This design was run with modified .lib files in place of the original ASAP7 PDK's. Gate delays, capacitances and power were changed (see the excerpt below), so these are not the results of the original ASAP7. The PDK's .lef, .gds and wire RC files are unchanged.

===== config.mk =====
export PLATFORM = asap7
export DESIGN_NAME = riscv_main_fsm_flat
export DESIGN_NICKNAME = d
export VERILOG_FILES = /design/src/rtl/riscv_main_fsm_if.sv /design/src/rtl/riscv_main_fsm.sv /design/src/flat_wrapper.sv
export SDC_FILE = /design/constraint.sdc
export NUM_CORES = 1
export LEC_CHECK = 0
export BC_NLDM_LIB_FILES = /design/modified/asap7sc7p5t_AO_RVT_FF_nldm_211120.lib /design/modified/asap7sc7p5t_INVBUF_RVT_FF_nldm_220122.lib /design/modified/asap7sc7p5t_OA_RVT_FF_nldm_211120.lib /design/modified/asap7sc7p5t_SIMPLE_RVT_FF_nldm_211120.lib /design/modified/asap7sc7p5t_SEQ_RVT_FF_nldm_220123.lib
export BUFFER_PORTS_ARGS = -buffer_cell BUFx2_ASAP7_75t_R
export CAP_MARGIN = 30
export CORE_AREA = 1 1 9.3 9.5
export CORNER = BC
export CTS_CLUSTER_DIAMETER = 25
export DETAILED_ROUTE_END_ITERATION = 10
export DIE_AREA = 0 0 10.3 10.5
export MAX_ROUTING_LAYER = M5
export PLACE_DENSITY_LB_ADDON = 0.2
export SLEW_MARGIN = 15
export SYNTH_ARGS = -nofsm -noshare
export SYNTH_HDL_FRONTEND = slang
export SYNTH_SLANG_ARGS = --single-unit

===== constraint.sdc =====
# times in ps, capacitances in fF
create_clock -name clk -period 450 [get_ports clk]
set_input_delay 135 -clock clk [delete_from_list [all_inputs] [get_ports clk]]
set_output_delay 135 -clock clk [all_outputs]
set_load 0.5 [all_outputs]

===== src/rtl/riscv_main_fsm_if.sv =====
// Control bundle between the multicycle RV32I main controller and its datapath.
// The master side is the controller; the slave side is the datapath that consumes enables and selects.
interface riscv_main_fsm_if;
    logic [6:0] op;
    logic       branch_taken;
    logic       ir_write;
    logic       pc_write;
    logic       adr_src;
    logic       mem_write;
    logic       reg_write;
    logic [1:0] alu_src_a;
    logic [1:0] alu_src_b;
    logic [1:0] alu_op;
    logic [1:0] result_src;
    logic [2:0] imm_src;

    modport master (
        input  op, branch_taken,
        output ir_write, pc_write, adr_src, mem_write, reg_write,
               alu_src_a, alu_src_b, alu_op, result_src, imm_src
    );

    modport slave (
        output op, branch_taken,
        input  ir_write, pc_write, adr_src, mem_write, reg_write,
               alu_src_a, alu_src_b, alu_op, result_src, imm_src
    );
endinterface


===== src/rtl/riscv_main_fsm.sv =====
// Multicycle RV32I main controller: Moore FSM driving datapath enables/selects plus a retired-instruction counter.
// Optional macro ILLEGAL_TRAP_EN: illegal opcodes enter a sticky TRAP state (halted=1) instead of acting as a NOP.
module riscv_main_fsm #(
    parameter int CNT_WIDTH = 32
) (
    input  logic                 clk,
    input  logic                 reset,
    riscv_main_fsm_if.master     ctl,
    output logic [CNT_WIDTH-1:0] instret,
    output logic                 halted
);

    typedef enum logic [3:0] {
        S_FETCH, S_DECODE, S_MEMADR, S_MEMREAD, S_MEMWB, S_MEMWRITE,
        S_EXECR, S_EXECI, S_ALUWB, S_BRANCH, S_JAL, S_JALR, S_JALRWB,
        S_LUI, S_AUIPC
`ifdef ILLEGAL_TRAP_EN
        , S_TRAP
`endif
    } state_t;

    state_t state, state_nxt;

    logic       ir_write_c, pc_update_c, branch_c, adr_src_c, mem_write_c, reg_write_c;
    logic [1:0] alu_src_a_c, alu_src_b_c, alu_op_c, result_src_c;
    logic       retire;

    always_ff @(posedge clk or posedge reset) begin
        if (reset) state <= S_FETCH;
        else       state <= state_nxt;
    end

    always_comb begin
        state_nxt    = state;
        ir_write_c   = 1'b0;
        pc_update_c  = 1'b0;
        branch_c     = 1'b0;
        adr_src_c    = 1'b0;
        mem_write_c  = 1'b0;
        reg_write_c  = 1'b0;
        alu_src_a_c  = 2'b00;
        alu_src_b_c  = 2'b00;
        alu_op_c     = 2'b00;
        result_src_c = 2'b00;
        case (state)
            S_FETCH: begin
                ir_write_c   = 1'b1;
                pc_update_c  = 1'b1;
                alu_src_b_c  = 2'b10;
                result_src_c = 2'b10;
                state_nxt    = S_DECODE;
            end
            S_DECODE: begin
                // ALUOut captures OldPC + imm so BRANCH/JAL find their target ready.
                alu_src_a_c = 2'b01;
                alu_src_b_c = 2'b01;
                case (ctl.op)
                    7'b0000011, 7'b0100011: state_nxt = S_MEMADR;
                    7'b0110011:             state_nxt = S_EXECR;
                    7'b0010011:             state_nxt = S_EXECI;
                    7'b1100011:             state_nxt = S_BRANCH;
                    7'b1101111:             state_nxt = S_JAL;
                    7'b1100111:             state_nxt = S_JALR;
                    7'b0110111:             state_nxt = S_LUI;
                    7'b0010111:             state_nxt = S_AUIPC;
`ifdef ILLEGAL_TRAP_EN
                    default:                state_nxt = S_TRAP;
`else
                    default:                state_nxt = S_FETCH;
`endif
                endcase
            end
            S_MEMADR: begin
                alu_src_a_c = 2'b10;
                alu_src_b_c = 2'b01;
                state_nxt   = ctl.op[5] ? S_MEMWRITE : S_MEMREAD;
            end
            S_MEMREAD: begin
                adr_src_c = 1'b1;
                state_nxt = S_MEMWB;
            end
            S_MEMWB: begin
                result_src_c = 2'b01;
                reg_write_c  = 1'b1;
                state_nxt    = S_FETCH;
            end
            S_MEMWRITE: begin
                adr_src_c   = 1'b1;
                mem_write_c = 1'b1;
                state_nxt   = S_FETCH;
            end
            S_EXECR: begin
                alu_src_a_c = 2'b10;
                alu_op_c    = 2'b10;
                state_nxt   = S_ALUWB;
            end
            S_EXECI: begin
                alu_src_a_c = 2'b10;
                alu_src_b_c = 2'b01;
                alu_op_c    = 2'b10;
                state_nxt   = S_ALUWB;
            end
            S_ALUWB: begin
                reg_write_c = 1'b1;
                state_nxt   = S_FETCH;
            end
            S_BRANCH: begin
                alu_src_a_c = 2'b10;
                alu_op_c    = 2'b11;
                branch_c    = 1'b1;
                state_nxt   = S_FETCH;
            end
            S_JAL: begin
                alu_src_a_c = 2'b01;
                alu_src_b_c = 2'b10;
                pc_update_c = 1'b1;
                state_nxt   = S_ALUWB;
            end
            S_JALR: begin
                alu_src_a_c  = 2'b10;
                alu_src_b_c  = 2'b01;
                result_src_c = 2'b10;
                pc_update_c  = 1'b1;
                state_nxt    = S_JALRWB;
            end
            S_JALRWB: begin
                // Link value OldPC + 4 is computed directly, since ALUOut holds the jump target.
                alu_src_a_c  = 2'b01;
                alu_src_b_c  = 2'b10;
                result_src_c = 2'b10;
                reg_write_c  = 1'b1;
                state_nxt    = S_FETCH;
            end
            S_LUI: begin
                alu_src_a_c = 2'b11;
                alu_src_b_c = 2'b01;
                state_nxt   = S_ALUWB;
            end
            S_AUIPC: begin
                alu_src_a_c = 2'b01;
                alu_src_b_c = 2'b01;
                state_nxt   = S_ALUWB;
            end
            default: state_nxt = state;
        endcase
    end

    // Writes are suppressed combinationally while reset is held, so a mid-instruction reset leaves no partial update.
    assign ctl.ir_write   = ir_write_c  & ~reset;
    assign ctl.pc_write   = (pc_update_c | (branch_c & ctl.branch_taken)) & ~reset;
    assign ctl.mem_write  = mem_write_c & ~reset;
    assign ctl.reg_write  = reg_write_c & ~reset;
    assign ctl.adr_src    = adr_src_c;
    assign ctl.alu_src_a  = alu_src_a_c;
    assign ctl.alu_src_b  = alu_src_b_c;
    assign ctl.alu_op     = alu_op_c;
    assign ctl.result_src = result_src_c;

    always_comb begin
        case (ctl.op)
            7'b0100011:             ctl.imm_src = 3'b001;
            7'b1100011:             ctl.imm_src = 3'b010;
            7'b1101111:             ctl.imm_src = 3'b011;
            7'b0110111, 7'b0010111: ctl.imm_src = 3'b100;
            default:                ctl.imm_src = 3'b000;
        endcase
    end

    assign retire = (state == S_MEMWB) || (state == S_MEMWRITE) || (state == S_ALUWB) ||
                    (state == S_BRANCH) || (state == S_JALRWB);

    always_ff @(posedge clk or posedge reset) begin
        if (reset)       instret <= '0;
        else if (retire) instret <= instret + CNT_WIDTH'(1);
    end

`ifdef ILLEGAL_TRAP_EN
    assign halted = (state == S_TRAP);
`else
    assign halted = 1'b0;
`endif

endmodule


===== src/flat_wrapper.sv =====
// flat-port wrapper written by rule: the top's interface ports become plain ports
module riscv_main_fsm_flat 
#(
    parameter int CNT_WIDTH = 32
)
  (clk, reset, instret, halted, ctl_op, ctl_branch_taken, ctl_ir_write, ctl_pc_write, ctl_adr_src, ctl_mem_write, ctl_reg_write, ctl_alu_src_a, ctl_alu_src_b, ctl_alu_op, ctl_result_src, ctl_imm_src);
  riscv_main_fsm_if ctl_i ();
  input  logic clk;
  input  logic reset;
  output logic [CNT_WIDTH-1:0] instret;
  output logic halted;
  input wire logic [$bits(ctl_i.op)-1:0] ctl_op;
  input wire logic [$bits(ctl_i.branch_taken)-1:0] ctl_branch_taken;
  output wire logic [$bits(ctl_i.ir_write)-1:0] ctl_ir_write;
  output wire logic [$bits(ctl_i.pc_write)-1:0] ctl_pc_write;
  output wire logic [$bits(ctl_i.adr_src)-1:0] ctl_adr_src;
  output wire logic [$bits(ctl_i.mem_write)-1:0] ctl_mem_write;
  output wire logic [$bits(ctl_i.reg_write)-1:0] ctl_reg_write;
  output wire logic [$bits(ctl_i.alu_src_a)-1:0] ctl_alu_src_a;
  output wire logic [$bits(ctl_i.alu_src_b)-1:0] ctl_alu_src_b;
  output wire logic [$bits(ctl_i.alu_op)-1:0] ctl_alu_op;
  output wire logic [$bits(ctl_i.result_src)-1:0] ctl_result_src;
  output wire logic [$bits(ctl_i.imm_src)-1:0] ctl_imm_src;
  assign ctl_i.op = ctl_op;
  assign ctl_i.branch_taken = ctl_branch_taken;
  assign ctl_ir_write = ctl_i.ir_write;
  assign ctl_pc_write = ctl_i.pc_write;
  assign ctl_adr_src = ctl_i.adr_src;
  assign ctl_mem_write = ctl_i.mem_write;
  assign ctl_reg_write = ctl_i.reg_write;
  assign ctl_alu_src_a = ctl_i.alu_src_a;
  assign ctl_alu_src_b = ctl_i.alu_src_b;
  assign ctl_alu_op = ctl_i.alu_op;
  assign ctl_result_src = ctl_i.result_src;
  assign ctl_imm_src = ctl_i.imm_src;
  riscv_main_fsm #(.CNT_WIDTH(CNT_WIDTH)) u_core (.clk(clk), .reset(reset), .ctl(ctl_i), .instret(instret), .halted(halted));
endmodule

===== asap7_excerpts/config.mk =====
# Some lines of asap7/config.mk
# The design's config.mk overrides what is set with ?=.
export DONT_USE_CELLS          = *x1p*_ASAP7* *xp*_ASAP7*
export DONT_USE_CELLS          += SDF* ICG*
export IO_PLACER_H             ?= M4
export IO_PLACER_V             ?= M5
export MIN_ROUTING_LAYER       ?= M2
export MIN_CLK_ROUTING_LAYER   ?= M4
export MAX_ROUTING_LAYER       ?= M7

===== asap7_excerpts/tech.lef =====
# Some lines of asap7/lef/asap7_tech_1x_201209.lef
LAYER M2
  TYPE ROUTING ;
  DIRECTION HORIZONTAL ;
  WIDTH 0.018 ;
  PITCH 0.045 0.036 ;
END M2
LAYER M3
  TYPE ROUTING ;
  DIRECTION VERTICAL ;
  PITCH 0.036 ;
  WIDTH 0.018 ;
END M3
LAYER M4
  TYPE ROUTING ;
  DIRECTION HORIZONTAL ;
  PITCH 0.048 ;
  WIDTH 0.024 ;
END M4
LAYER M5
  TYPE ROUTING ;
  DIRECTION VERTICAL ;
  PITCH 0.048 ;
  WIDTH 0.024 ;
END M5
LAYER M6
  TYPE ROUTING ;
  DIRECTION HORIZONTAL ;
  PITCH 0.064 ;
  WIDTH 0.032 ;
END M6
LAYER M7
  TYPE ROUTING ;
  DIRECTION VERTICAL ;
  PITCH 0.064 ;
  WIDTH 0.032 ;
  TYPE ROUTING ;
  DIRECTION VERTICAL ;
END M7
# Some lines of asap7/lef/asap7sc7p5t_28_R_1x_220121a.lef
SITE asap7sc7p5t
  CLASS CORE ;
  SIZE 0.054 BY 0.270 ;
END asap7sc7p5t

===== asap7_excerpts/setRC.tcl =====
# Some lines of asap7/setRC.tcl
# kohm/um and fF/um, for estimates until the routed wires are extracted.
set_layer_rc -layer M2 -resistance 4.62311E-02 -capacitance 1.84542E-01
set_layer_rc -layer M3 -resistance 3.63251E-02 -capacitance 1.53955E-01
set_layer_rc -layer M4 -resistance 2.03083E-02 -capacitance 1.89434E-01
set_layer_rc -layer M5 -resistance 1.93005E-02 -capacitance 1.71593E-01
set_layer_rc -layer M6 -resistance 1.18619E-02 -capacitance 1.76146E-01
set_layer_rc -layer M7 -resistance 1.25311E-02 -capacitance 1.47030E-01
set_wire_rc -signal -resistance 3.23151E-02 -capacitance 1.73323E-01
set_wire_rc -clock -resistance 5.13971E-02 -capacitance 1.44549E-01

===== asap7_excerpts/modified/cells.lib =====
/* modified .lib: these are not the original PDK's values */
/* An excerpt, not the whole library; the values are the modified ones that the flow read. Cells:
   for some kinds of gate, the type with the most total area after synthesis of run 1. It also
   covers part of the worst setup path after synthesis of run 1. Delay tables are given for some
   arcs of that path, cut to the rows and columns near its slews and loads. The other tables are
   samples, cut to their first index points. All files have the units and conditions of the first.
   Other cells, attributes and tables are omitted. */
/* /design/modified/asap7sc7p5t_AO_RVT_FF_nldm_211120.lib (modified) */
library (asap7sc7p5t_AO_RVT_FF_nldm_211120) {
  delay_model : table_lookup;
  capacitive_load_unit (1,ff);
  leakage_power_unit : "1pW";
  time_unit : "1ps";
  voltage_unit : "1V";
  nom_voltage : 0.77;
  lu_table_template (delay_template_7x7_x1) {
    variable_1 : input_net_transition;
    variable_2 : total_output_net_capacitance;
  }
  cell (AO21x1_ASAP7_75t_R) {
    area : 0.08748;
    leakage_power () {
      value : 55.7703;
    }
    pin (Y) {
      direction : output;
      function : "(A1 * A2) + (B)";
      timing () {
        related_pin : "A1";
        timing_sense : positive_unate;
        timing_type : combinational;
        cell_rise (delay_template_7x7_x1) {
          index_1 ("5, 10");
          index_2 ("0.72, 1.44, 2.88");
          values ( \
            "15.8741, 18.8025, 24.0478", \
            "17.0044, 19.9376, 25.1759" \
          );
        }
      }
    }
    pin (A1) {
      direction : input;
      capacitance : 0.669609;
    }
    pin (A2) {
      direction : input;
      capacitance : 0.684907;
    }
    pin (B) {
      direction : input;
      capacitance : 0.68522;
    }
  }
}
/* /design/modified/asap7sc7p5t_INVBUF_RVT_FF_nldm_220122.lib (modified) */
library (asap7sc7p5t_INVBUF_RVT_FF_nldm_211120) {
  lu_table_template (delay_template_7x7_x1) {
    variable_1 : input_net_transition;
    variable_2 : total_output_net_capacitance;
  }
  power_lut_template (power_template_7x7_x1) {
    variable_1 : input_transition_time;
    variable_2 : total_output_net_capacitance;
  }
  cell (BUFx2_ASAP7_75t_R) {
    area : 0.0729;
    leakage_power () {
      value : 107.853;
    }
    pin (Y) {
      direction : output;
      function : "A";
      timing () {
        related_pin : "A";
        timing_sense : positive_unate;
        timing_type : combinational;
        cell_rise (delay_template_7x7_x1) {
          index_1 ("5, 10, 20");
          index_2 ("1.44, 2.88, 5.76");
          values ( \
            "23.6127, 27.8683, 35.4143", \
            "26.45, 30.6947, 38.2453", \
            "31.4782, 35.6964, 43.2279" \
          );
        }
      }
    }
    pin (A) {
      direction : input;
      capacitance : 0.842481;
    }
  }
  cell (INVx1_ASAP7_75t_R) {
    area : 0.04374;
    leakage_power () {
      value : 31.3116;
    }
    pin (Y) {
      direction : output;
      function : "!A";
      timing () {
        related_pin : "A";
        timing_sense : negative_unate;
        timing_type : combinational;
        cell_rise (delay_template_7x7_x1) {
          index_1 ("5, 10");
          index_2 ("11.52, 23.04, 46.08");
          values ( \
            "39.3249, 74.6575, 145.147", \
            "41.2653, 76.496, 147.089" \
          );
        }
      }
      internal_power () {
        related_pin : "A";
        rise_power (power_template_7x7_x1) {
          index_1 ("5, 10");
          index_2 ("0.72, 1.44");
          values ( \
            "0.167042, 0.172038", \
            "0.160833, 0.163839" \
          );
        }
      }
    }
    pin (A) {
      direction : input;
      capacitance : 0.888831;
    }
  }
}
/* /design/modified/asap7sc7p5t_OA_RVT_FF_nldm_211120.lib (modified) */
library (asap7sc7p5t_OA_RVT_FF_nldm_211120) {
  lu_table_template (delay_template_7x7_x1) {
    variable_1 : input_net_transition;
    variable_2 : total_output_net_capacitance;
  }
  cell (OAI21x1_ASAP7_75t_R) {
    area : 0.11664;
    leakage_power () {
      value : 85.1644;
    }
    pin (Y) {
      direction : output;
      function : "(!A1 * !A2) + (!B)";
      timing () {
        related_pin : "A1";
        timing_sense : negative_unate;
        timing_type : combinational;
        cell_rise (delay_template_7x7_x1) {
          index_1 ("5, 10");
          index_2 ("0.72, 1.44");
          values ( \
            "11.8174, 14.7871", \
            "14.1508, 17.0739" \
          );
        }
      }
    }
    pin (A1) {
      direction : input;
      capacitance : 1.83403;
    }
    pin (A2) {
      direction : input;
      capacitance : 1.5968;
    }
    pin (B) {
      direction : input;
      capacitance : 2.04076;
    }
  }
}
/* /design/modified/asap7sc7p5t_SIMPLE_RVT_FF_nldm_211120.lib (modified) */
library (asap7sc7p5t_SIMPLE_RVT_FF_nldm_250407) {
  lu_table_template (delay_template_7x7) {
    variable_1 : input_net_transition;
    variable_2 : total_output_net_capacitance;
  }
  power_lut_template (power_template_7x7) {
    variable_1 : input_transition_time;
    variable_2 : total_output_net_capacitance;
  }
  cell (AND3x1_ASAP7_75t_R) {
    area : 0.08748;
    cell_leakage_power : 79.9581;
    leakage_power () {
      value : 79.9581;
    }
    pin (Y) {
      direction : output;
      function : "(A * B * C)";
      timing () {
        related_pin : "A";
        timing_sense : positive_unate;
        timing_type : combinational;
        cell_rise (delay_template_7x7) {
          index_1 ("160, 320");
          index_2 ("0.72, 1.44");
          values ( \
            "55.432, 59.9198", \
            "70.5108, 75.564" \
          );
        }
      }
    }
    pin (A) {
      direction : input;
      capacitance : 0.764387;
    }
    pin (B) {
      direction : input;
      capacitance : 0.716563;
    }
    pin (C) {
      direction : input;
      capacitance : 0.755138;
    }
  }
  cell (NAND2x1_ASAP7_75t_R) {
    area : 0.08748;
    cell_leakage_power : 66.4507;
    leakage_power () {
      value : 66.4507;
    }
    pin (Y) {
      direction : output;
      function : "(!A) + (!B)";
      timing () {
        related_pin : "A";
        timing_sense : negative_unate;
        timing_type : combinational;
        cell_rise (delay_template_7x7) {
          index_1 ("5, 10");
          index_2 ("0.72, 1.44, 2.88");
          values ( \
            "8.14269, 10.2451, 14.3318", \
            "9.86368, 11.9786, 16.0931" \
          );
        }
      }
    }
    pin (A) {
      direction : input;
      capacitance : 1.3703;
    }
    pin (B) {
      direction : input;
      capacitance : 1.3723;
    }
  }
  cell (NOR2x1_ASAP7_75t_R) {
    area : 0.08748;
    cell_leakage_power : 44.9554;
    leakage_power () {
      value : 44.9554;
    }
    pin (Y) {
      direction : output;
      function : "(!A * !B)";
      timing () {
        related_pin : "A";
        timing_sense : negative_unate;
        timing_type : combinational;
        cell_rise (delay_template_7x7) {
          index_1 ("5, 10, 20");
          index_2 ("0.72, 1.44");
          values ( \
            "8.78647, 11.2328", \
            "10.3647, 12.8891", \
            "12.398, 15.4077" \
          );
        }
      }
    }
    pin (A) {
      direction : input;
      capacitance : 1.26375;
    }
    pin (B) {
      direction : input;
      capacitance : 1.28086;
    }
  }
  cell (OR4x1_ASAP7_75t_R) {
    area : 0.10206;
    cell_leakage_power : 85.3626;
    leakage_power () {
      value : 85.3626;
    }
    pin (Y) {
      direction : output;
      function : "(A) + (B) + (C) + (D)";
      timing () {
        related_pin : "A";
        timing_sense : positive_unate;
        timing_type : combinational;
        cell_rise (delay_template_7x7) {
          index_1 ("5, 10, 20");
          index_2 ("0.72, 1.44");
          values ( \
            "10.5726, 12.7555", \
            "12.0832, 14.2688", \
            "14.1655, 16.3947" \
          );
        }
      }
    }
    pin (A) {
      direction : input;
      capacitance : 0.814593;
    }
    pin (B) {
      direction : input;
      capacitance : 0.76092;
    }
    pin (C) {
      direction : input;
      capacitance : 0.759294;
    }
    pin (D) {
      direction : input;
      capacitance : 0.781749;
    }
  }
  cell (TIEHIx1_ASAP7_75t_R) {
    area : 0.04374;
    cell_leakage_power : 0.622689;
    leakage_power () {
      value : 0.622689;
    }
    pin (H) {
      direction : output;
      function : "1";
    }
  }
  cell (XNOR2x2_ASAP7_75t_R) {
    area : 0.16038;
    cell_leakage_power : 171.345;
    leakage_power () {
      value : 171.345;
    }
    pin (Y) {
      direction : output;
      function : "(A * B) + (!A * !B)";
      timing () {
        related_pin : "A";
        timing_sense : non_unate;
        timing_type : combinational;
        cell_rise (delay_template_7x7) {
          index_1 ("5, 10, 20");
          index_2 ("1.44, 2.88, 5.76");
          values ( \
            "36.7015, 40.7148, 47.9201", \
            "38.7465, 42.7694, 49.9675", \
            "42.3258, 46.3436, 53.5602" \
          );
        }
      }
      internal_power () {
        related_pin : "B";
        rise_power (power_template_7x7) {
          index_1 ("5, 10, 20");
          index_2 ("1.44, 2.88");
          values ( \
            "2.0372, 2.06935", \
            "2.01774, 2.04797", \
            "2.00594, 2.03677" \
          );
        }
      }
    }
    pin (A) {
      direction : input;
      capacitance : 1.11471;
    }
    pin (B) {
      direction : input;
      capacitance : 1.04477;
    }
  }
}
/* /design/modified/asap7sc7p5t_SEQ_RVT_FF_nldm_220123.lib (modified) */
library (asap7sc7p5t_SEQ_RVT_FF_nldm_220123) {
  lu_table_template (delay_template_7x7) {
    variable_1 : input_net_transition;
    variable_2 : total_output_net_capacitance;
  }
  power_lut_template (passive_power_template_7x1) {
    variable_1 : input_transition_time;
  }
  cell (DFFASRHQNx1_ASAP7_75t_R) {
    area : 0.37908;
    leakage_power () {
      value : 234.525;
    }
    pin (QN) {
      direction : output;
      function : "IQN";
      timing () {
        related_pin : "CLK";
        timing_sense : non_unate;
        timing_type : rising_edge;
        cell_rise (delay_template_7x7) {
          index_1 ("5, 10");
          index_2 ("0.72, 1.44, 2.88");
          values ( \
            "61.6963, 67.5946, 77.33", \
            "64.2265, 70.1417, 79.8818" \
          );
        }
      }
    }
    pin (CLK) {
      direction : input;
      capacitance : 0.588688;
      internal_power () {
        when : "(!D * !RESETN * !SETN * !QN)";
        rise_power (passive_power_template_7x1) {
          index_1 ("5, 10, 20");
          values ( \
            "0.52851, 0.520863, 0.513456" \
          );
        }
      }
    }
    pin (D) {
      direction : input;
      capacitance : 0.729412;
    }
    pin (RESETN) {
      direction : input;
      capacitance : 0.939404;
    }
    pin (SETN) {
      direction : input;
      capacitance : 1.36242;
    }
    ff (IQN,IQNN) {
      clear : "!SETN";
      clocked_on : "CLK";
      next_state : "!D";
      preset : "!RESETN";
    }
  }
}

(results with the modified .lib)
Cells and area after synthesis of run 1, for the excerpt's cell types
{"cell": "DFFASRHQNx1", "n": 36, "area_um2": 13.647}
{"cell": "XNOR2x2", "n": 24, "area_um2": 3.849}
{"cell": "INVx1", "n": 45, "area_um2": 1.968}
{"cell": "OR4x1", "n": 15, "area_um2": 1.531}
{"cell": "AND3x1", "n": 16, "area_um2": 1.400}
{"cell": "AO21x1", "n": 13, "area_um2": 1.137}
{"cell": "OAI21x1", "n": 5, "area_um2": 0.583}
{"cell": "BUFx2", "n": 7, "area_um2": 0.510}
{"cell": "NOR2x1", "n": 5, "area_um2": 0.437}
{"cell": "NAND2x1", "n": 1, "area_um2": 0.087}
{"cell": "TIEHIx1", "n": 1, "area_um2": 0.044}
{"cell": "types not in the excerpt (20)", "n": 64, "area_um2": 7.042}
{"cell": "all cells", "n": 232, "area_um2": 32.236}

Worst setup path after synthesis of run 1, arc by arc
OpenSTA, ideal clock, no wires.
{"block": "synth_path_start", "kind": "input to output", "input_arrival_ps": 135.0}
{"cell": "INVx1", "arc": "A->Y", "edge_in_out": "fall->rise", "input_transition_ps": 0.0, "fanout": 40, "load_cap_fF": 36.78, "arc_delay_ps": 114.8, "t_out_ps": 249.8}
{"cell": "AND3x1", "arc": "A->Y", "edge_in_out": "rise->rise", "input_transition_ps": 256.0, "fanout": 1, "load_cap_fF": 0.50, "arc_delay_ps": 63.0, "t_out_ps": 312.8}
{"block": "synth_path_end", "arrival_ps": 312.8, "t_required_ps": 315.0, "setup_slack_ps": 2.2}

(results with the modified .lib)
==> impl_metrics.ini, run 1 <==
[cells_and_area]
postLayoutCellArea_um2 = 41.8
fillers = 385
drive_gt1_share_pct = 38.6
final_nets = 351
final_util_pct = 60.4
area_growth_pct = 29.6
final_common_cell = BUFx2
stdcell_count = 404
n_antenna_cell = 0
mostFrequentLayoutCells = BUFx2 (55), INVx1 (45), DFFASRHQNx1 (36), TIEHIx1 (36)

[place]
post-place-cells = 387
place_area_um2 = 39.8
gp_congestion = 0.548
dp_hpwl_um = 455
port_buffers = 57
dp_slack_ps = -1.26

[synth]
ys_types = 31
ys.flop_type = DFFASRHQNx1
synth_cells = 232
yosysTopAreaCellShare_pct = 42.3
synth-compound-area-share_pct = 9.54
yosysSeqAreaShare_pct = 42.3
synth_seq_cells = 36
async_flop_share_pct = 100
yosysWarnings = 1
syn_area_um2 = 32.2
synth.largest_area_cell = DFFASRHQNx1
synthSimpleGateAreaFrac_pct = 24.1
synth_comb_area_leader = simple AND/OR/NAND/NOR gates
synth.avg_cell_area_um2 = 0.139
yosys.area_share.adder_pct = 0
yosys-top-cells-area = DFFASRHQNx1 (42%), XNOR2x2 (12%), INVx1 (6.1%)
synth_xor_area_share_pct = 15.2

[flow_run]
max_cap_viol_count = 0

[sta]
rsz0062_at_grt = true
max-slew-margin-rel_pct = 51.0
period_share_pct = 110
fin_worst_skew_ps = 7.08
finalSetupTns_ps = -337
period_minus_slack_ps = 495
setup_slack_ps = -44.6
setup_viol = 13
finalHoldViolCount = 0
max_slew.worst_pin.slew_ps = 157
max_freq_mhz = 2020
drv_slew = 0

[worst_hold_path]
hold-path-endpoint = u_core.instret[31]$_DFFE_PP0P_
hp-class = flip-flop to flip-flop
min_from = u_core.instret[31]$_DFFE_PP0P_
holdPathStages = 2

[critical_path]
r2r_slack_ps = 5
worst-path-buf-inv = 2
worstPathRequired_ps = 315
cp_slowest_stage_delay_ps = 89
arrival_ps = 360
r2r_end = u_core.instret[26]$_DFFE_PP0P_
crit_path_frequent_cell = XNOR2x2
end_kind = output pin
critical_path_peak_fanout = 10
crit_family = XOR/XNOR gates
path_cells = BUFx6f > XNOR2x2 > XNOR2x2 > AO21x1 > BUFx3
crit-reg2reg-launch = u_core.state[2]$_DFFE_PP0P_
path_class = flip-flop to output pin
crit_path_top_delay_cell = DFFASRHQNx1
r2r_cells = 7
start_kind = flip-flop

[global_routing]
grt_usage_pct = 8.94
first_global_vias = 2350
use_m3_pct = 14.1
overflow = 0
m4_usage_pct = 1.73
grt_max_degree = 37
busiest_layer = M2
use_m2_pct = 14.9
grt_pass1_wl_um = 992

[floorplan]
core-area_um2 = 69.2
die_w_um = 10.3
die_h_um = 10.5
initial_utilization_pct = 46.6
ios = 59
fp-row-count = 31
dieArea_um2 = 108

[pwr]
powerDensity_nw_per_um2 = 9830
vdd_drop_max_v = 0.00259
p_leak_nw = 26.9

[routing]
wl_per_cell_um = 1.48
firstDrtPassIters = 2
vias = 2455
drcViolationCount = 0
wirelength_um = 598
dr.first_iter.drc_count = 64
postRouteAntennaNets = 0
via_per_inst = 6.08

[run_status]
outcome = finished, violations left
violations = negative setup slack

[clock_tree]
cts_made_buffers = 5
clk_latency_ps = 82
clockBufferDepth = 2
cts_tree = built
htreeDepth = 2
root_buffer = BUFx2
cts.sinks = 36
path_clk_slew_ps = 50
==> worst min-delay path: cells and delay by family, from the launching register on <==
family                 cells  cell delay [ps]
buffers and inverters      1               14
flip-flops                 1               76
XOR/XNOR                   1               13
==> metrics by stage <==
stage / total power [mW] / hold slack, ps
final: 0.411 / 72.0
after global routing: 0.422 / 75.8
after CTS: 0.411 / 72.8
after detailed placement: 0.301 / 73.5
after global placement: 0.300 / 73.0
after floorplan: 0.253 / 70.7
==> worst max path at each step <==
stage	from	to	slack, ps	cells past startpoint
2_1_floorplan	reset	ctl_ir_write	2	2
3_3_place_gp	ctl_op[4]	ctl_imm_src[0]	1	6
3_5_place_dp	ctl_op[4]	ctl_imm_src[0]	-1	6
4_1_cts	u_core.state[3]$_DFFE_PP0P_	ctl_alu_src_b[0]	-45	5
5_1_grt	u_core.state[3]$_DFFE_PP0P_	ctl_alu_src_b[0]	-53	5
6_report	u_core.state[3]$_DFFE_PP0P_	ctl_alu_src_b[0]	-45	5
==> Yosys cell counts, drive strengths merged (2+ instances only) <==
library cell / count
AND4: 4
NOR2: 5
AND3: 16
AO21: 13
AND2: 12
NOR3: 2
OA211: 2
XNOR2: 29
OAI21: 5
OR4: 16
OA21: 3
OR5: 5
OR3: 16
DFFASRHQN: 36
BUF: 9
INV: 45
OR2: 3
AO22: 2
==> timing repair <==
action | CTS | global route
gates cloned | 1 | 0
setup buffers | 7 | 1
hold buffers | 0 | 0
pin swaps | 4 | 0
setup endpoints to repair | 14 | 15
resized for setup | 10 | 2
==> routing by layer <==
metal | vias to the layer above | wire length (um)
M1 | 942 | -
M2 | 1338 | 225
M3 | 137 | 300
M4 | 38 | 41
M5 | 0 | 29
M6 | 0 | 0
M7 | - | 0
==> cells by family after synthesis <==
family | Yosys count
and+or+nand+nor | 81
buffers and inverters | 54
DFF | 36
xor gates and xnor gates | 30
AOI/OAI and AO/OA | 29
other | 2
==> registers in the layout (all words and copies together), names as in the netlist <==
| signal | flops |
|---|---|
| u_core.state | 4 |
| u_core.instret | 32 |
==> area by class of cell <==
cell class	count	area [um^2]	share of cell area [%]
sequential	36	13.6	32.7
tie	37	1.62	3.87
clock inverter	1	0.0729	0.175
inverter	45	1.97	4.71
multi-input combinational	140	16.0	38.4
tap	62	1.81	4.33
clock buffer	7	0.598	1.43
timing repair buffer	76	6.04	14.5
==> where the power goes <==
part | total, mW | switching, mW | internal [mW]
registers | 0.147 | 0.0115 | 0.135
clock network | 0.0982 | 0.0470 | 0.0512
logic | 0.166 | 0.0629 | 0.103
total | 0.411 | 0.121 | 0.289
No activity file was read; power rests on OpenSTA's default activity.
==> inputs of run 2 (changes only) <==
- CTS_BUF_LIST: default -> BUFx16f_ASAP7_75t_R
(results with the modified .lib)
==> run 2 against run 1 <==
Compared with the run above: the run still ends with negative setup slack unresolved; critical path type unchanged; largest power group is now clock; register-to-register slack better by 21 ps; critical path depth stayed put; clock power rose by 140%.
==> impl_metrics.ini, run 2 (same netlist as run 1, synthesis figures left out) <==
[sta]
period_minus_slack_ps = 468
setup_slack_ps = -17.6
rsz0062_at_grt = true
finalHoldViolCount = 0
drv_slew = 0
fin_worst_skew_ps = 4.03
max_freq_mhz = 2140
max_slew.worst_pin.slew_ps = 160
max-slew-margin-rel_pct = 49.9
setup_viol = 5
period_share_pct = 104

[routing]
postRouteAntennaNets = 0
wl_m2_um = 228
wl_per_cell_um = 1.47
drcViolationCount = 0
dr.first_iter.drc_count = 41
firstDrtPassIters = 2
wirelength_um = 588
m4_length_um = 38
wl_m3_um = 292
via_per_inst = 6.02
vias = 2413

[cells_and_area]
largest_reg_flops = 32
n_antenna_cell = 0
reg_top3 = u_core.instret x32, u_core.state x4
mostFrequentLayoutCells = BUFx2 (52), INVx1 (47), DFFASRHQNx1 (36), TIEHIx1 (36), XNOR2x2 (24)
drive_gt1_share_pct = 37.5
postLayoutCellArea_um2 = 42.5
area_growth_pct = 31.9
top_register = u_core.instret
final_common_cell = BUFx2
final_nets = 348

[pwr]
vdd_drop_max_v = 0.00700
p_leak_nw = 27.7
powerDensity_nw_per_um2 = 12800

[floorplan]
die_w_um = 10.3
fp-row-count = 31
dieArea_um2 = 108
core-area_um2 = 69.2
die_h_um = 10.5
initial_utilization_pct = 46.6
ios = 59

[critical_path]
end_kind = output pin
r2r_cells = 7
arrival_ps = 333
critical_path_peak_fanout = 11
crit_path_top_delay_cell = DFFASRHQNx1
worst-path-buf-inv = 2
path_class = flip-flop to output pin
cp.depth = 5
cp_slowest_stage_delay_ps = 77
crit_path_frequent_cell = XNOR2x2
worstPathRequired_ps = 315
start_kind = flip-flop
crit_family = XOR/XNOR gates
path_cells = BUFx6f > XNOR2x2 > XNOR2x2 > AO21x1 > BUFx3

[clock_tree]
path_clk_slew_ps = 16
htreeDepth = 2
cts-hold-fix-buffers = 0
cts_made_buffers = 5
clk_latency_ps = 65
root_buffer = BUFx16f
clockBufferDepth = 2
cts.sinks = 36
cts_tree = built

[global_routing]
grt_max_degree = 37
overflow = 0
busiest_layer = M2
m4_usage_pct = 1.76
first_global_vias = 2334
use_m3_pct = 13.8
grt_usage_pct = 8.81
use_m2_pct = 14.9
grt_pass1_wl_um = 986

[worst_hold_path]
hp-class = flip-flop to flip-flop
holdPathStages = 2

[place]
dp_hpwl_um = 455
dp_slack_ps = -1.26
place_area_um2 = 39.8
gp_congestion = 0.548
port_buffers = 57

[flow_run]
max_cap_viol_count = 0

[run_status]
outcome = finished, violations left
violations = negative setup slack
-- run 2: cell types whose count changed in the layout (fill, tap and decap cells not counted), sizes merged --
cell / delta
BUF: -5
INV: +2
-- run 2: area by class of cell --
cell class | count | area [um^2]
clock buffer | 5 | 1.60
tie | 37 | 1.62
timing repair buffer | 73 | 5.74
tap | 62 | 1.81
clock inverter | 3 | 0.160
inverter | 45 | 1.97
sequential | 36 | 13.6
multi-input combinational | 140 | 16.0
fill | 382 | 26.6
-- run 2: per-stage QoR --
step / util [%] / hold slack (ps) / total power [mW] / cells / TNS [ps]
5_1_grt: 61.5 / 77.0 / 0.558 / 401 / -98.8
2_1_floorplan: - / 70.7 / 0.253 / 267 / 0
3_3_place_gp: 57.6 / 73.0 / 0.300 / 387 / 0
6_report: 61.5 / 73.4 / 0.546 / 401 / -56.3
3_5_place_dp: 57.6 / 73.5 / 0.301 / 387 / -1.26
4_1_cts: 61.2 / 74.2 / 0.547 / 401 / -60.8
-- run 2: report_power, final --
| part | total (mW) | switching (mW) | internal (mW) |
|---|---|---|---|
| clock network | 0.239 | 0.0618 | 0.178 |
| logic | 0.160 | 0.0618 | 0.0982 |
| registers | 0.147 | 0.0115 | 0.135 |
| total | 0.546 | 0.135 | 0.411 |
-- run 2: timing repair --
action | 4_1_cts | 5_1_grt
endpoints found under the setup margin | 13 | 10
hold endpoints to repair | 0 | 0
setup buffers | 6 | 0
resized for setup | 6 | 2
pin swaps | 2 | 0
-- run 2: routing by layer --
layer / part of all wire, % / vias up
M7: 0 / -
M6: 0 / 0
M5: 4.8 / 0
M4: 6.5 / 37
M3: 50 / 136
M2: 39 / 1304
M1: - / 936
-- run 2: worst min-delay path, cell delays in order (launching register included) --
cell and delay [ps]:
DFFASRHQNx1 66, INVx1 14, XNOR2x1 13
-- run 2: worst paths after layout --
kind                                                  endpoint  slack [ps]                           start
worst max-delay path                          ctl_alu_src_b[0]         -18     u_core.state[3]$_DFFE_PP0P_
worst min-delay path            u_core.instret[31]$_DFFE_PP0P_          73  u_core.instret[31]$_DFFE_PP0P_
worst max register to register  u_core.instret[26]$_DFFE_PP0P_          26     u_core.state[2]$_DFFE_PP0P_
worst min register to register  u_core.instret[31]$_DFFE_PP0P_          73  u_core.instret[31]$_DFFE_PP0P_
max in group asynchronous       u_core.instret[15]$_DFFE_PP0P_         266                           reset
min in group asynchronous       u_core.instret[27]$_DFFE_PP0P_         145                           reset
==> inputs of run 3 (changes only) <==
- ABC_AREA: default -> 1
- CORE_AREA: 1 1 9.3 9.5 -> 1 1 10 10.2
- DIE_AREA: 0 0 10.3 10.5 -> 0 0 11 11.2
(results with the modified .lib)
==> run 3 against run 2 <==
Compared with the run above: the run still ends with negative setup slack unresolved; sequential power barely moved; die area increased by 14%; non-clock buffer count is 6 higher; clock-buffer cell count unchanged; clock power rose by 2%; global-route usage up 1.7 points; critical path depth increased by 2.
==> impl_metrics.ini, run 3 <==
[run_status]
outcome = finished, violations left
violations = negative setup slack

[critical_path]
startpoint = u_core.state[3]$_DFFE_PP0P_
path_cells = BUFx3 > OR4x1 > INVx2 > AO21x1 > AOI21x1 > AOI21x1 > BUFx3
crit_path_top_delay_cell = DFFASRHQNx1
arrival_ps = 344
end_kind = output pin
cp_slowest_stage_delay_ps = 106
critical_path_peak_fanout = 5
crit-reg2reg-launch = u_core.state[1]$_DFFE_PP0P_
endpoint = ctl_pc_write
r2r_slack_ps = 67
worstPathRequired_ps = 315
start_kind = flip-flop
r2r_cells = 8
path_class = flip-flop to output pin
r2r_end = u_core.instret[6]$_DFFE_PP0P_

[clock_tree]
cts_made_buffers = 5
clk_latency_ps = 66
cts.sinks = 36
clockBufferDepth = 2
path_clk_slew_ps = 16
htreeDepth = 2
root_buffer = BUFx16f
cts-hold-fix-buffers = 0
cts_tree = built

[synth]
yosysMostFrequentCell = INVx1
synth_cells = 320
yosysSeqAreaShare_pct = 33.8
syn_area_um2 = 40.4
yosys-top-cells-area = DFFASRHQNx1 (34%), NAND2x1 (11%), NOR2x1 (11%)
async_flop_share_pct = 100
yosysTopAreaCellShare_pct = 33.8
synth_seq_cells = 36
synth.avg_cell_area_um2 = 0.126
yosysWarnings = 1
ys.flop_type = DFFASRHQNx1
ys_types = 32
synth.largest_area_cell = DFFASRHQNx1
synth_common_cells = INVx1 (58), NAND2x1 (53), NOR2x1 (52)

[routing]
drcViolationCount = 0
dr.first_iter.drc_count = 39
wl_per_cell_um = 1.54
vias = 2980
via_per_inst = 5.90
wirelength_um = 779
firstDrtPassIters = 2
postRouteAntennaNets = 0

[cells_and_area]
register_area_um2 = 13.6
reg_top3 = u_core.instret x32, u_core.state x4
drive_gt1_share_pct = 29.2
n_antenna_cell = 0
final_nets = 448
final_common_cell = INVx1
postLayoutCellArea_um2 = 52.1
top_register = u_core.instret
multi_input_area_um2 = 24.0
area_growth_pct = 29.0
fillers = 444
largest_reg_flops = 32
mostFrequentLayoutCells = INVx1 (57), NAND2x1 (53), NOR2x1 (50)

[floorplan]
die_h_um = 11.2
initial_utilization_pct = 50.5
core-area_um2 = 79.9
fp-row-count = 33
ios = 59
dieArea_um2 = 123
die_w_um = 11

[sta]
period_minus_slack_ps = 479
max-slew-margin-rel_pct = 64.9
drv_slew = 0
setup_slack_ps = -29.0
fin_worst_skew_ps = 4.25
finalHoldViolCount = 0
setup_viol = 9
rsz0062_at_grt = true
period_share_pct = 106
finalSetupTns_ps = -169
max_freq_mhz = 2090
max_slew.worst_pin.slew_ps = 112

[flow_run]
max_cap_viol_count = 0

[pwr]
clkPwrFrac_pct = 44.0
p_leak_nw = 30.9
swShare_pct = 26.6
vdd_drop_max_v = 0.00464
netSwitchingPower_mw = 0.147
powerDensity_nw_per_um2 = 10600
combPwrFrac_pct = 29.6
internal_power_mw = 0.405
pwr-share-seq_pct = 26.4

[global_routing]
grt_usage_pct = 10.5
first_global_vias = 2880
grt_max_degree = 20
grt_pass1_wl_mm = 1.30
overflow = 0

[worst_hold_path]
hp-class = flip-flop to flip-flop

[place]
place_area_um2 = 48.2
dp_hpwl_um = 620
port_buffers = 57
gp_congestion = 0.573
[run 3: layout make-up]
class | count | share of cell area, %
clock buffers | 5 | 3.08
clock inverters | 3 | 0.364
inverters | 60 | 5.29
multi-input cells | 219 | 46.1
flip-flops and latches | 36 | 26.2
well taps | 66 | 3.70
tie cells | 37 | 3.11
repair buffers | 79 | 12.2
[run 3: power by group through the flow]
stage	sequential [mW]	clock, mW	combinational [mW]
after floorplan	0.144	0	0.0986
after global placement	0.152	0	0.130
after detailed placement	0.152	0	0.131
after CTS	0.147	0.244	0.153
after global routing	0.146	0.251	0.169
final	0.145	0.243	0.163
[run 3: what timing repair did]
item / CTS / global route
setup buffers: 9 / 7
pin swaps: 7 / 7
gates resized for setup: 18 / 1
setup endpoints to repair: 11 / 11
[run 3: how the worst min path moves through the flow]
stage,end,from,slack [ps],depth (start not counted)
3_5_place_dp,u_core.instret[31]$_DFFE_PP0P_,u_core.instret[31]$_DFFE_PP0P_,81,3
6_report,u_core.instret[31]$_DFFE_PP0P_,u_core.instret[31]$_DFFE_PP0P_,81,3
5_1_grt,u_core.instret[16]$_DFFE_PP0P_,u_core.instret[16]$_DFFE_PP0P_,84,1
3_3_place_gp,u_core.instret[31]$_DFFE_PP0P_,u_core.instret[31]$_DFFE_PP0P_,79,3
2_1_floorplan,u_core.instret[31]$_DFFE_PP0P_,u_core.instret[31]$_DFFE_PP0P_,76,3
4_1_cts,u_core.instret[31]$_DFFE_PP0P_,u_core.instret[31]$_DFFE_PP0P_,82,3
[run 3: cells by family (layout without fill, tap and decap cells)]
group,count (synthesis),count (layout),synth area share (%)
and+or+nand+nor,178,178,45.2
DFF,36,36,33.8
xor gates and xnor gates,16,16,6.68
other,2,37,0.217
buffers and inverters,63,147,7.58
AOI/OAI and AO/OA,25,25,6.54
[run 3: worst max-delay path: cells and delay by family (launching register included)]
| family | cells | cell delay [ps] |
|---|---|---|
| AO/OA/AOI/OAI | 3 | 50 |
| AND/OR/NAND/NOR | 1 | 30 |
| buffers and inverters | 3 | 90 |
| flip-flops | 1 | 106 |
[run 3: metal layers]
layer / track usage [%] / vias up / wire length (um)
M2: 17.7 / 1635 / 304
M1: - / 1177 / -
M7: - / - / 0
M6: - / 0 / 0
M3: 16.7 / 131 / 399
M4: 2.44 / 37 / 51
M5: 2.34 / 0 / 24
[run 3: stage by stage]
stage | hold WS [ps] | setup WS [ps] | util, % | instances | power (mW)
finish | 81.3 | -29.0 | 65.2 | 505 | 0.551
global placement | 78.7 | 13.6 | 60.3 | 481 | 0.282
floorplan | 75.9 | 11.7 | - | 355 | 0.242
CTS | 81.9 | -32.2 | 64.4 | 498 | 0.544
global route | 84.1 | -39.6 | 65.2 | 505 | 0.565
detailed placement | 81.3 | 11.4 | 60.3 | 481 | 0.283
